[src/rtl/serial_word_feeder.sv]
// Parallel-to-serial front end: takes WIDTH-bit words on valid/ready and shifts them
// out LSB first, with a word-start strobe and a one-word holding register for gapless streaming.
module serial_word_feeder #(
    parameter int WIDTH = 8,
    parameter int CW    = $clog2(WIDTH)
) (
    input  logic             clk,
    input  logic             rst_n,
    input  logic [WIDTH-1:0] in_data,
    input  logic             in_valid,
    output logic             in_ready,
    output logic             ser_bit,
    output logic             ser_first,
    output logic             ser_last,
    output logic             ser_active
);

    typedef enum logic {
        IDLE  = 1'b0,
        SHIFT = 1'b1
    } state_t;

    localparam logic [CW-1:0] LAST = CW'(WIDTH - 1);

    state_t           state_q, state_d;
    logic [WIDTH-1:0] hold_q, hold_d;
    logic             hold_full_q, hold_full_d;
    logic [WIDTH-1:0] sh_q, sh_d;
    logic [CW-1:0]    cnt_q, cnt_d;

    logic accept;
    logic transfer;
    logic active;

    assign in_ready = !hold_full_q;
    assign accept   = in_valid && in_ready;
    // The held word moves into the shifter either immediately (idle) or right after the last bit.
    assign transfer = hold_full_q && (state_q == IDLE || cnt_q == LAST);

    always_comb begin
        // NOTE: every signal driven here gets a default first, so no path can infer a latch.
        state_d     = state_q;
        hold_d      = hold_q;
        hold_full_d = hold_full_q;
        sh_d        = sh_q;
        cnt_d       = cnt_q;

        if (accept) begin
            hold_d      = in_data;
            hold_full_d = 1'b1;
        end

        if (transfer) begin
            // accept and transfer are mutually exclusive: transfer needs hold_full, accept needs it clear.
            sh_d        = hold_q;
            cnt_d       = '0;
            state_d     = SHIFT;
            hold_full_d = 1'b0;
        end else if (state_q == SHIFT) begin
            sh_d = sh_q >> 1;
            if (cnt_q == LAST) begin
                state_d = IDLE;
                cnt_d   = '0;
            end else begin
                cnt_d = cnt_q + 1'b1;
            end
        end
    end

    always_ff @(posedge clk or negedge rst_n) begin
        if (!rst_n) begin
            // NOTE: data registers are reset too, so a word cut off by reset can never leak out later.
            state_q     <= IDLE;
            hold_q      <= '0;
            hold_full_q <= 1'b0;
            sh_q        <= '0;
            cnt_q       <= '0;
        end else begin
            // NOTE: non-blocking assignments keep every flop sampling pre-edge values.
            state_q     <= state_d;
            hold_q      <= hold_d;
            hold_full_q <= hold_full_d;
            sh_q        <= sh_d;
            cnt_q       <= cnt_d;
        end
    end

    assign active     = (state_q == SHIFT);
    assign ser_active = active;
    assign ser_bit    = active && sh_q[0];
    assign ser_first  = active && (cnt_q == '0);
    assign ser_last   = active && (cnt_q == LAST);

endmodule

[config.mk]
export PLATFORM = asap7
export DESIGN_NAME = serial_word_feeder
export DESIGN_NICKNAME = d
export VERILOG_FILES = /design/src/rtl/serial_word_feeder.sv
export SDC_FILE = /design/constraint.sdc
export NUM_CORES = 1
export LEC_CHECK = 0
export BUFFER_PORTS_ARGS = -buffer_cell BUFx2_ASAP7_75t_R
export CAP_MARGIN = 20
export CORE_ASPECT_RATIO = 0.8
export CORE_MARGIN = 1
export CORE_UTILIZATION = 50
export CORNER = TC
export CTS_CLUSTER_DIAMETER = 10
export DETAILED_ROUTE_END_ITERATION = 8
export HOLD_SLACK_MARGIN = 8.0
export PLACE_DENSITY = 0.75
export SYNTH_ARGS = -nofsm -noshare
export SYNTH_HDL_FRONTEND = slang
export SYNTH_SLANG_ARGS = --single-unit
[constraint.sdc]
# times in ps, capacitances in fF
create_clock -name clk -period 210 [get_ports clk]
set_input_delay 10.5 -clock clk [delete_from_list [all_inputs] [get_ports clk]]
set_output_delay 10.5 -clock clk [all_outputs]
set_load 10 [all_outputs]
## Yosys cells after proc, flatten, opt, wreduce, memory -nomap -nowiden

Index checks and enable logic that the tools add are counted.

| cells by class | value |
|---|---|
| add/sub/neg operators | 1 |
| eq/ne operators | 1 |
| multiplexer cells | 10 |
| bitwise gates (word level) | 1 |
| reduce and logical (&&, ||, !) cells | 10 |

Operators with widths:

| operator | number |
|---|---|
| $mux W8 | 2 |
| $mux W3 | 3 |
| $logic_and A1 B1 Y1 | 5 |
| $mux W1 | 5 |
| $reduce_bool A2 Y1 | 2 |
| $add A3 B1 Y3 const B | 1 |
| $eq A3 B3 Y1 const B | 1 |
| $logic_not A3 Y1 | 1 |
| $logic_not A1 Y1 | 1 |
| $logic_or A1 B1 Y1 | 1 |
| $not A1 Y1 | 1 |

| word-level totals | value |
|---|---|
| bits in registers | 21 |
| input port bits | 11 |
| output and inout bits | 5 |
| word-level logic and storage cells | 28 |

## Longest topological paths before layout

Gate-level depths: netlist of run 1.

| depth | value |
|---|---|
| word-level depth | 4 |
| depth in mapped cells | 5 |

## Least setup slack after synthesis of run 1

Ideal clock, no wire load.

| timing | value |
|---|---|
| path kind | register to register |
| start point | register hold_full_q |
| end point | register hold_q[0] |
| library setup time | 18.9 ps |
| arrival | 247.7 ps |
| slack | -56.6 ps |
| stages on the path, launching flop included | 4 |
| buffers on the path | 1 |
| clock period less this slack | 266.6 ps |
| cell sequence | DFFASRHQNx1 NAND2x1 BUFx2 OA21x2 |

| between the ends | value |
|---|---|
| longest elaborated chain between the ends | 2 |

RTL lines:

| item | RTL line | RTL |
|---|---|---|
| start: declaration | 27 | `logic hold_full_q, hold_full_d;` |
| start signal: assignment | 82 | `hold_full_q <= hold_full_d;` |
| $logic_not A1 Y1 | 35 | `assign in_ready = !hold_full_q;` |
| $logic_and A1 B1 Y1 | 36 | `assign accept = in_valid && in_ready;` |
| end signal: assignment | 81 | `hold_q <= hold_d;` |
| end: declaration | 26 | `logic [WIDTH-1:0] hold_q, hold_d;` |

Every way passes these cells.
A chain may end at the register's enable or synchronous reset.

## Final worst setup path of run 1

| timing | value |
|---|---|
| start point | register cnt_q[0] |
| end point | output ser_first |

| between the ends | value |
|---|---|
| longest elaborated chain between the ends | 2 |

RTL lines:

| item | RTL line | RTL |
|---|---|---|
| start: declaration | 29 | `logic [CW-1:0] cnt_q, cnt_d;` |
| start signal: assignment | 84 | `cnt_q <= cnt_d;` |
| $logic_not A3 Y1 | 91 | `assign ser_first = active && (cnt_q == '0);` |
| $logic_and A1 B1 Y1 | 91 |  |
| end: declaration | 13 | `output logic ser_first,` |

Every way passes these cells.

==> results of run 1 <==
## cell usage in the layout, fill, tap and decap left out, drive strengths merged
cell type	n
AND4	1
AO21	9
XNOR2	1
NOR3	1
BUF	51
OR3	3
OR4	1
NOR2	8
AO32	8
TIEHI	21
OA21	8
OAI21	2
DFFASRHQN	21
INV	13
AND2	2
NAND2	12
OR2	1
AND3	1
## metrics by stage
stage	instances	setup WS, ps	TNS (ps)
2_1_floorplan	117	-29.8	-428
3_3_place_gp	166	14.6	0
3_5_place_dp	166	10.7	0
4_1_cts	195	-7.60	-13.6
5_1_grt	198	-14.4	-65.2
6_report	198	-7.34	-19.7
## metal layers
metal	vias up	global-route usage, %	part of all wire [%]
M1	437	-	-
M2	631	13.3	31
M3	66	13.7	55
M4	13	2.20	9.5
M5	0	2.56	4.0
M6	0	0	0
M7	-	0	0
## kinds of logic after synthesis
group / after synthesis / synth area share (%)
xor gates and xnor gates: 1 / 1.09
other: 1 / 0.297
DFF: 21 / 54.1
and+or+nand+nor: 29 / 18.0
buffers and inverters: 18 / 6.94
AOI/OAI and AO/OA: 27 / 19.5
## path summary, 6_finish.rpt
| path | from | end | slack (ps) | cells past startpoint |
|---|---|---|---|---|
| max reg2reg | cnt_q[2] | sh_q[6] | -3 | 4 |
| max in group asynchronous | rst_n | sh_q[0] | 168 | 4 |
| min reg2reg | sh_q[7] | sh_q[7] | 69 | 2 |
| min | in_data[6] | hold_q[6] | 13 | 4 |
| max | cnt_q[0] | ser_first | -7 | 3 |
| min in group asynchronous | rst_n | hold_q[7] | 13 | 4 |
## report_power, final
| group | total, mW | switching [mW] | leakage, nW | internal [mW] |
|---|---|---|---|---|
| sequential | 0.228 | 0.0370 | 3.68 | 0.191 |
| clock | 0.0547 | 0.0353 | 0.273 | 0.0195 |
| combinational | 0.380 | 0.195 | 10.4 | 0.185 |
## what timing repair did
item / CTS / global route
pin swaps: 2 / 2
cloned: 0 / 1
endpoints found under the hold margin: 30 / 0
hold buffers: 22 / 0
setup buffers: 3 / 2
endpoints found under the setup margin: 3 / 14
resized for setup: 11 / 4
## layout make-up
type                       count  area share [%]
sequential                    21            38.8
multi-input combinational     58            28.4
timing repair buffer          47            19.3
tap                           34            4.83
tie                           21            4.47
inverter                      13            2.84
clock buffer                   4            1.42
## state kept, by name (all words and copies together) (netlist names)
register and count:
hold_full_q 1, sh_q 8, cnt_q 3, hold_q 8
ser_active 1
## critical path, stage by stage (launching register included)
cell and delay [ps]:
DFFASRHQNx1 74, BUFx3 26, AND4x2 36, BUFx6f 24
==> results.sh, run 1 <==
export IMPL_rows=17
export IMPL_grt_setup_unrepaired="true"
export IMPL_fin_ws_ps=-7.34
export IMPL_core_um2=27.5
export IMPL_synth_cell_types=21
export IMPL_grt_pass1_vias=1081
export IMPL_place_hpwl_um=176
export IMPL_path_class="reg2out"
export IMPL_grt_pass1_wl_um=463
export IMPL_h_tree_depth=1
export IMPL_cts_made_buffers=3
export IMPL_crit_required_ps=200
export IMPL_clock_path_buffers=2
export IMPL_vias=1147
export IMPL_port_buffers=15
export IMPL_avgSynthCellArea_um2=0.152
export IMPL_crit_arrival_ps=207
export IMPL_start_kind="register"
export IMPL_yosys_most_used_dff="DFFASRHQNx1"
export IMPL_seq_area_um2=7.96
export IMPL_remaining_drc_errors=0
export IMPL_fmax_ghz=4.60
export IMPL_grt_max_degree=22
export IMPL_wl_m2_um=85
export IMPL_tightest_slew_ps=91.2
export IMPL_cts_tree="built"
export IMPL_filler_cell_count=130
export IMPL_die_x_um=8.06
export IMPL_avgViaCountPerCell=5.79
export IMPL_power_total_uw=662
export IMPL_synth_top_area_share_pct=54.1
export IMPL_grt_overflow=0
export IMPL_drive_gt1_share_pct=44.5
export IMPL_synth_most_common_cell="DFFASRHQNx1"
export IMPL_finalWeightedCongestion=0.491
export IMPL_yosysTopAreaCell="DFFASRHQNx1"
export IMPL_drv_slew=0
export IMPL_async_reset_ff_share_pct=100
export IMPL_endpoint_kind="output port"
export IMPL_synth_area_um2=14.7
export IMPL_first_pass_iters=2
export IMPL_root_buffer="BUFx2"
export IMPL_skew_ps=4.31
export IMPL_setup_viol_count_final=8
export IMPL_synth_seq_cells=21
export IMPL_wl_m4_um=26
export IMPL_syn_inst=97
export IMPL_synth_area_top_cells="DFFASRHQNx1 (54%), NAND2x1 (6.5%), AO32x1 (6.3%)"
export IMPL_hold_path_class="in2reg"
export IMPL_wl_um=273
export IMPL_vdd_drop_max_mv=6.43
export IMPL_finalCriticalPeriod_ps=217
export IMPL_hold_viol_final=0
export IMPL_clkSlewWorstSetupHoldPaths_ps=36
export IMPL_start_util_pct=53.5
export IMPL_max_cap_violations=0
export IMPL_diodes=0
export IMPL_synth_common_cells="DFFASRHQNx1 (21), INVx1 (13), NAND2x1 (11)"
export IMPL_period_share_pct=103
export IMPL_m3WireLength_um=150
export IMPL_die_h_um=6.85
export IMPL_final_util_pct=74.7
export IMPL_status="complete, but fails checks"
export IMPL_stdcell_area_um2=20.5
export IMPL_dieArea_um2=55.2
export IMPL_p_leak_nw=14.3
export IMPL_yosysSeqAreaShare_pct=54.1
export IMPL_cp_max_fo=3
export IMPL_yosysWarnings=1
export IMPL_grtUsageTotal_pct=6.51
export IMPL_nets=176
export IMPL_area_growth_pct=39.6
export IMPL_avgRoutedWirePerCell_um=1.38
export IMPL_ioPinCount=16
export IMPL_slew_headroom_pct=71.5
export IMPL_ant_nets=0
export IMPL_violations="setup timing"
export IMPL_place_area_um2=17.8
export IMPL_p_per_area_nw_per_um2=32200
export IMPL_hold_slack_ps=12.8
export IMPL_clk_latency_ps=47
export IMPL_initialDrtViolationCount=9
export IMPL_cts_sinks=21
export IMPL_multi_input_area_um2=5.83
(Power assumes the default switching activity.)
==> run 2, diff against run 1 <==
--- a/config.mk
+++ b/config.mk
@@ -7,13 +7,12 @@
 export LEC_CHECK = 0
 export BUFFER_PORTS_ARGS = -buffer_cell BUFx2_ASAP7_75t_R
 export CAP_MARGIN = 20
-export CORE_ASPECT_RATIO = 0.8
+export CORE_ASPECT_RATIO = 1.1
 export CORE_MARGIN = 1
 export CORE_UTILIZATION = 50
 export CORNER = TC
 export CTS_CLUSTER_DIAMETER = 10
 export DETAILED_ROUTE_END_ITERATION = 8
-export HOLD_SLACK_MARGIN = 8.0
 export PLACE_DENSITY = 0.75
 export SYNTH_ARGS = -nofsm -noshare
 export SYNTH_HDL_FRONTEND = slang
==> results.sh, run 2 (synthesis results as in run 1) <==
export IMPL_dpl_cell_count=173
export IMPL_pwr_share_seq_pct=34.5
export IMPL_hold_path_class="in2reg"
export IMPL_crit_required_ps=255
export IMPL_ioPinCount=16
export IMPL_grt_overflow=0
export IMPL_remaining_drc_errors=0
export IMPL_rows=20
export IMPL_drv_slew=0
export IMPL_grt_pass1_vias=1050
export IMPL_finalWeightedCongestion=0.479
export IMPL_avgRoutedWirePerCell_um=1.32
export IMPL_die_h_um=7.69
export IMPL_vdd_drop_max_mv=13.9
export IMPL_finalCriticalPeriod_ps=227
export IMPL_nets=172
export IMPL_slew_headroom_pct=71.6
export IMPL_tightest_slew_ps=90.8
export IMPL_p_switching_uw=264
export IMPL_root_buffer="BUFx2"
export IMPL_grt_pass1_wl_um=465
export IMPL_drive_gt1_share_pct=43.8
export IMPL_period_share_pct=108
export IMPL_grtUsageTotal_pct=6.56
export IMPL_setup_viol_count_final=9
export IMPL_endpoint_kind="register"
export IMPL_grt_max_degree=22
export IMPL_cts_tree="built"
export IMPL_cts_sinks=21
export IMPL_die_x_um=7.17
export IMPL_ant_nets=0
export IMPL_hold_slack_ps=0.872
export IMPL_clkSlewWorstSetupHoldPaths_ps=36
export IMPL_dieArea_um2=55.1
export IMPL_path_class="reg2reg"
export IMPL_clk_latency_ps=47
export IMPL_layout_common_cells="BUFx2 (32), DFFASRHQNx1 (21), TIEHIx1 (21)"
export IMPL_core_um2=27.7
export IMPL_fin_ws_ps=-17.5
export IMPL_place_hpwl_um=181
export IMPL_comb_power_share_pct=54.9
export IMPL_final_util_pct=74.2
export IMPL_clock_path_buffers=2
export IMPL_diodes=0
export IMPL_violations="setup timing"
export IMPL_cts_made_buffers=3
export IMPL_p_per_area_nw_per_um2=32700
export IMPL_filler_cell_count=146
export IMPL_avgViaCountPerCell=5.57
export IMPL_start_util_pct=53.1
export IMPL_skew_ps=4.19
export IMPL_reg_top3="hold_q x8, sh_q x8, cnt_q x3"
export IMPL_port_buffers=15
export IMPL_start_kind="register"
export IMPL_intPower_uw=408
export IMPL_power_total_uw=672
export IMPL_crit_arrival_ps=273
export IMPL_first_pass_iters=2
export IMPL_cp_max_fo=7
export IMPL_initialDrtViolationCount=25
export IMPL_netSwitchingFraction_pct=39.3
export IMPL_clockPowerShare_pct=10.6
export IMPL_p_leak_nw=14.3
export IMPL_wl_m2_um=96
export IMPL_h_tree_depth=1
export IMPL_area_growth_pct=39.6
export IMPL_max_cap_violations=0
export IMPL_vias=1114
export IMPL_hold_viol_final=0
export IMPL_status="complete, but fails checks"
export IMPL_m3WireLength_um=136
export IMPL_final_common_cell="BUFx2"
export IMPL_wl_m4_um=23
export IMPL_grt_setup_unrepaired="true"
export IMPL_wl_um=263
export IMPL_fmax_ghz=4.40
export IMPL_stdcell_count=200
==> run 2: cell types whose count changed in the layout (fill, tap and decap cells not counted), sizes merged <==
cell   before  now
NAND2      12   11
BUF        51   48
==> run 2: path summary, 6_finish.rpt <==
path | startpoint | end | slack [ps] | depth (start not counted)
setup / recovery | cnt_q[0] | sh_q[2] | -17 | 4
hold / removal | in_valid | hold_full_q | 0.9 | 3
setup reg to reg | cnt_q[0] | sh_q[2] | -17 | 4
hold reg to reg | sh_q[7] | sh_q[7] | 67 | 2
max in group asynchronous | rst_n | hold_q[4] | 169 | 4
min in group asynchronous | rst_n | cnt_q[2] | 14 | 4
==> run 2: area by class of cell <==
type / instances / area (um^2) / share of cell area (%)
clock buffers: 4 / 0.423 / 2.06
well taps: 40 / 1.17 / 5.68
inverters: 13 / 0.583 / 2.84
multi-input cells: 57 / 5.74 / 28.0
repair buffers: 44 / 3.75 / 18.2
tie cells: 21 / 0.919 / 4.47
flip-flops and latches: 21 / 7.96 / 38.8
==> run 2: timing repair <==
| item | CTS | global route |
|---|---|---|
| endpoints found under the setup margin | 5 | 17 |
| hold buffers | 19 | 0 |
| gates resized for setup | 13 | 4 |
| hold endpoints to repair | 29 | 0 |
| setup buffers | 5 | 0 |
| pin swaps | 3 | 3 |
==> run 2: worst max-delay path, cell delays in order (launching register included) <==
cell and delay, ps:
DFFASRHQNx1 83, BUFx3 30, OR4x1 48, AO32x1 37
AO21x2 26
==> run 2: power by group through the flow <==
stage	clock, mW	sequential [mW]	combinational, mW
2_1_floorplan	0	0.246	0.271
3_3_place_gp	0	0.237	0.317
5_1_grt	0.0744	0.235	0.385
4_1_cts	0.0720	0.231	0.364
3_5_place_dp	0	0.238	0.321
6_report	0.0712	0.232	0.369
==> run 2: per-stage QoR <==
| stage | TNS [ps] | setup slack, ps | cell area [um^2] |
|---|---|---|---|
| after floorplan | -428 | -29.8 | 15.8 |
| after global placement | 0 | 11.2 | 18.0 |
| after detailed placement | 0 | 4.66 | 18.0 |
| after CTS | -102 | -14.0 | 20.4 |
| after global routing | -156 | -20.4 | 20.5 |
| final | -124 | -17.5 | 20.5 |
==> run 2: layer usage <==
metal,GRT usage [%],vias up,part of all wire (%)
M1,-,428,-
M2,14.0,610,37
M3,13.6,69,52
M5,2.40,0,2.3
M6,0,0,0
M4,2.08,7,8.7
M7,0,-,0
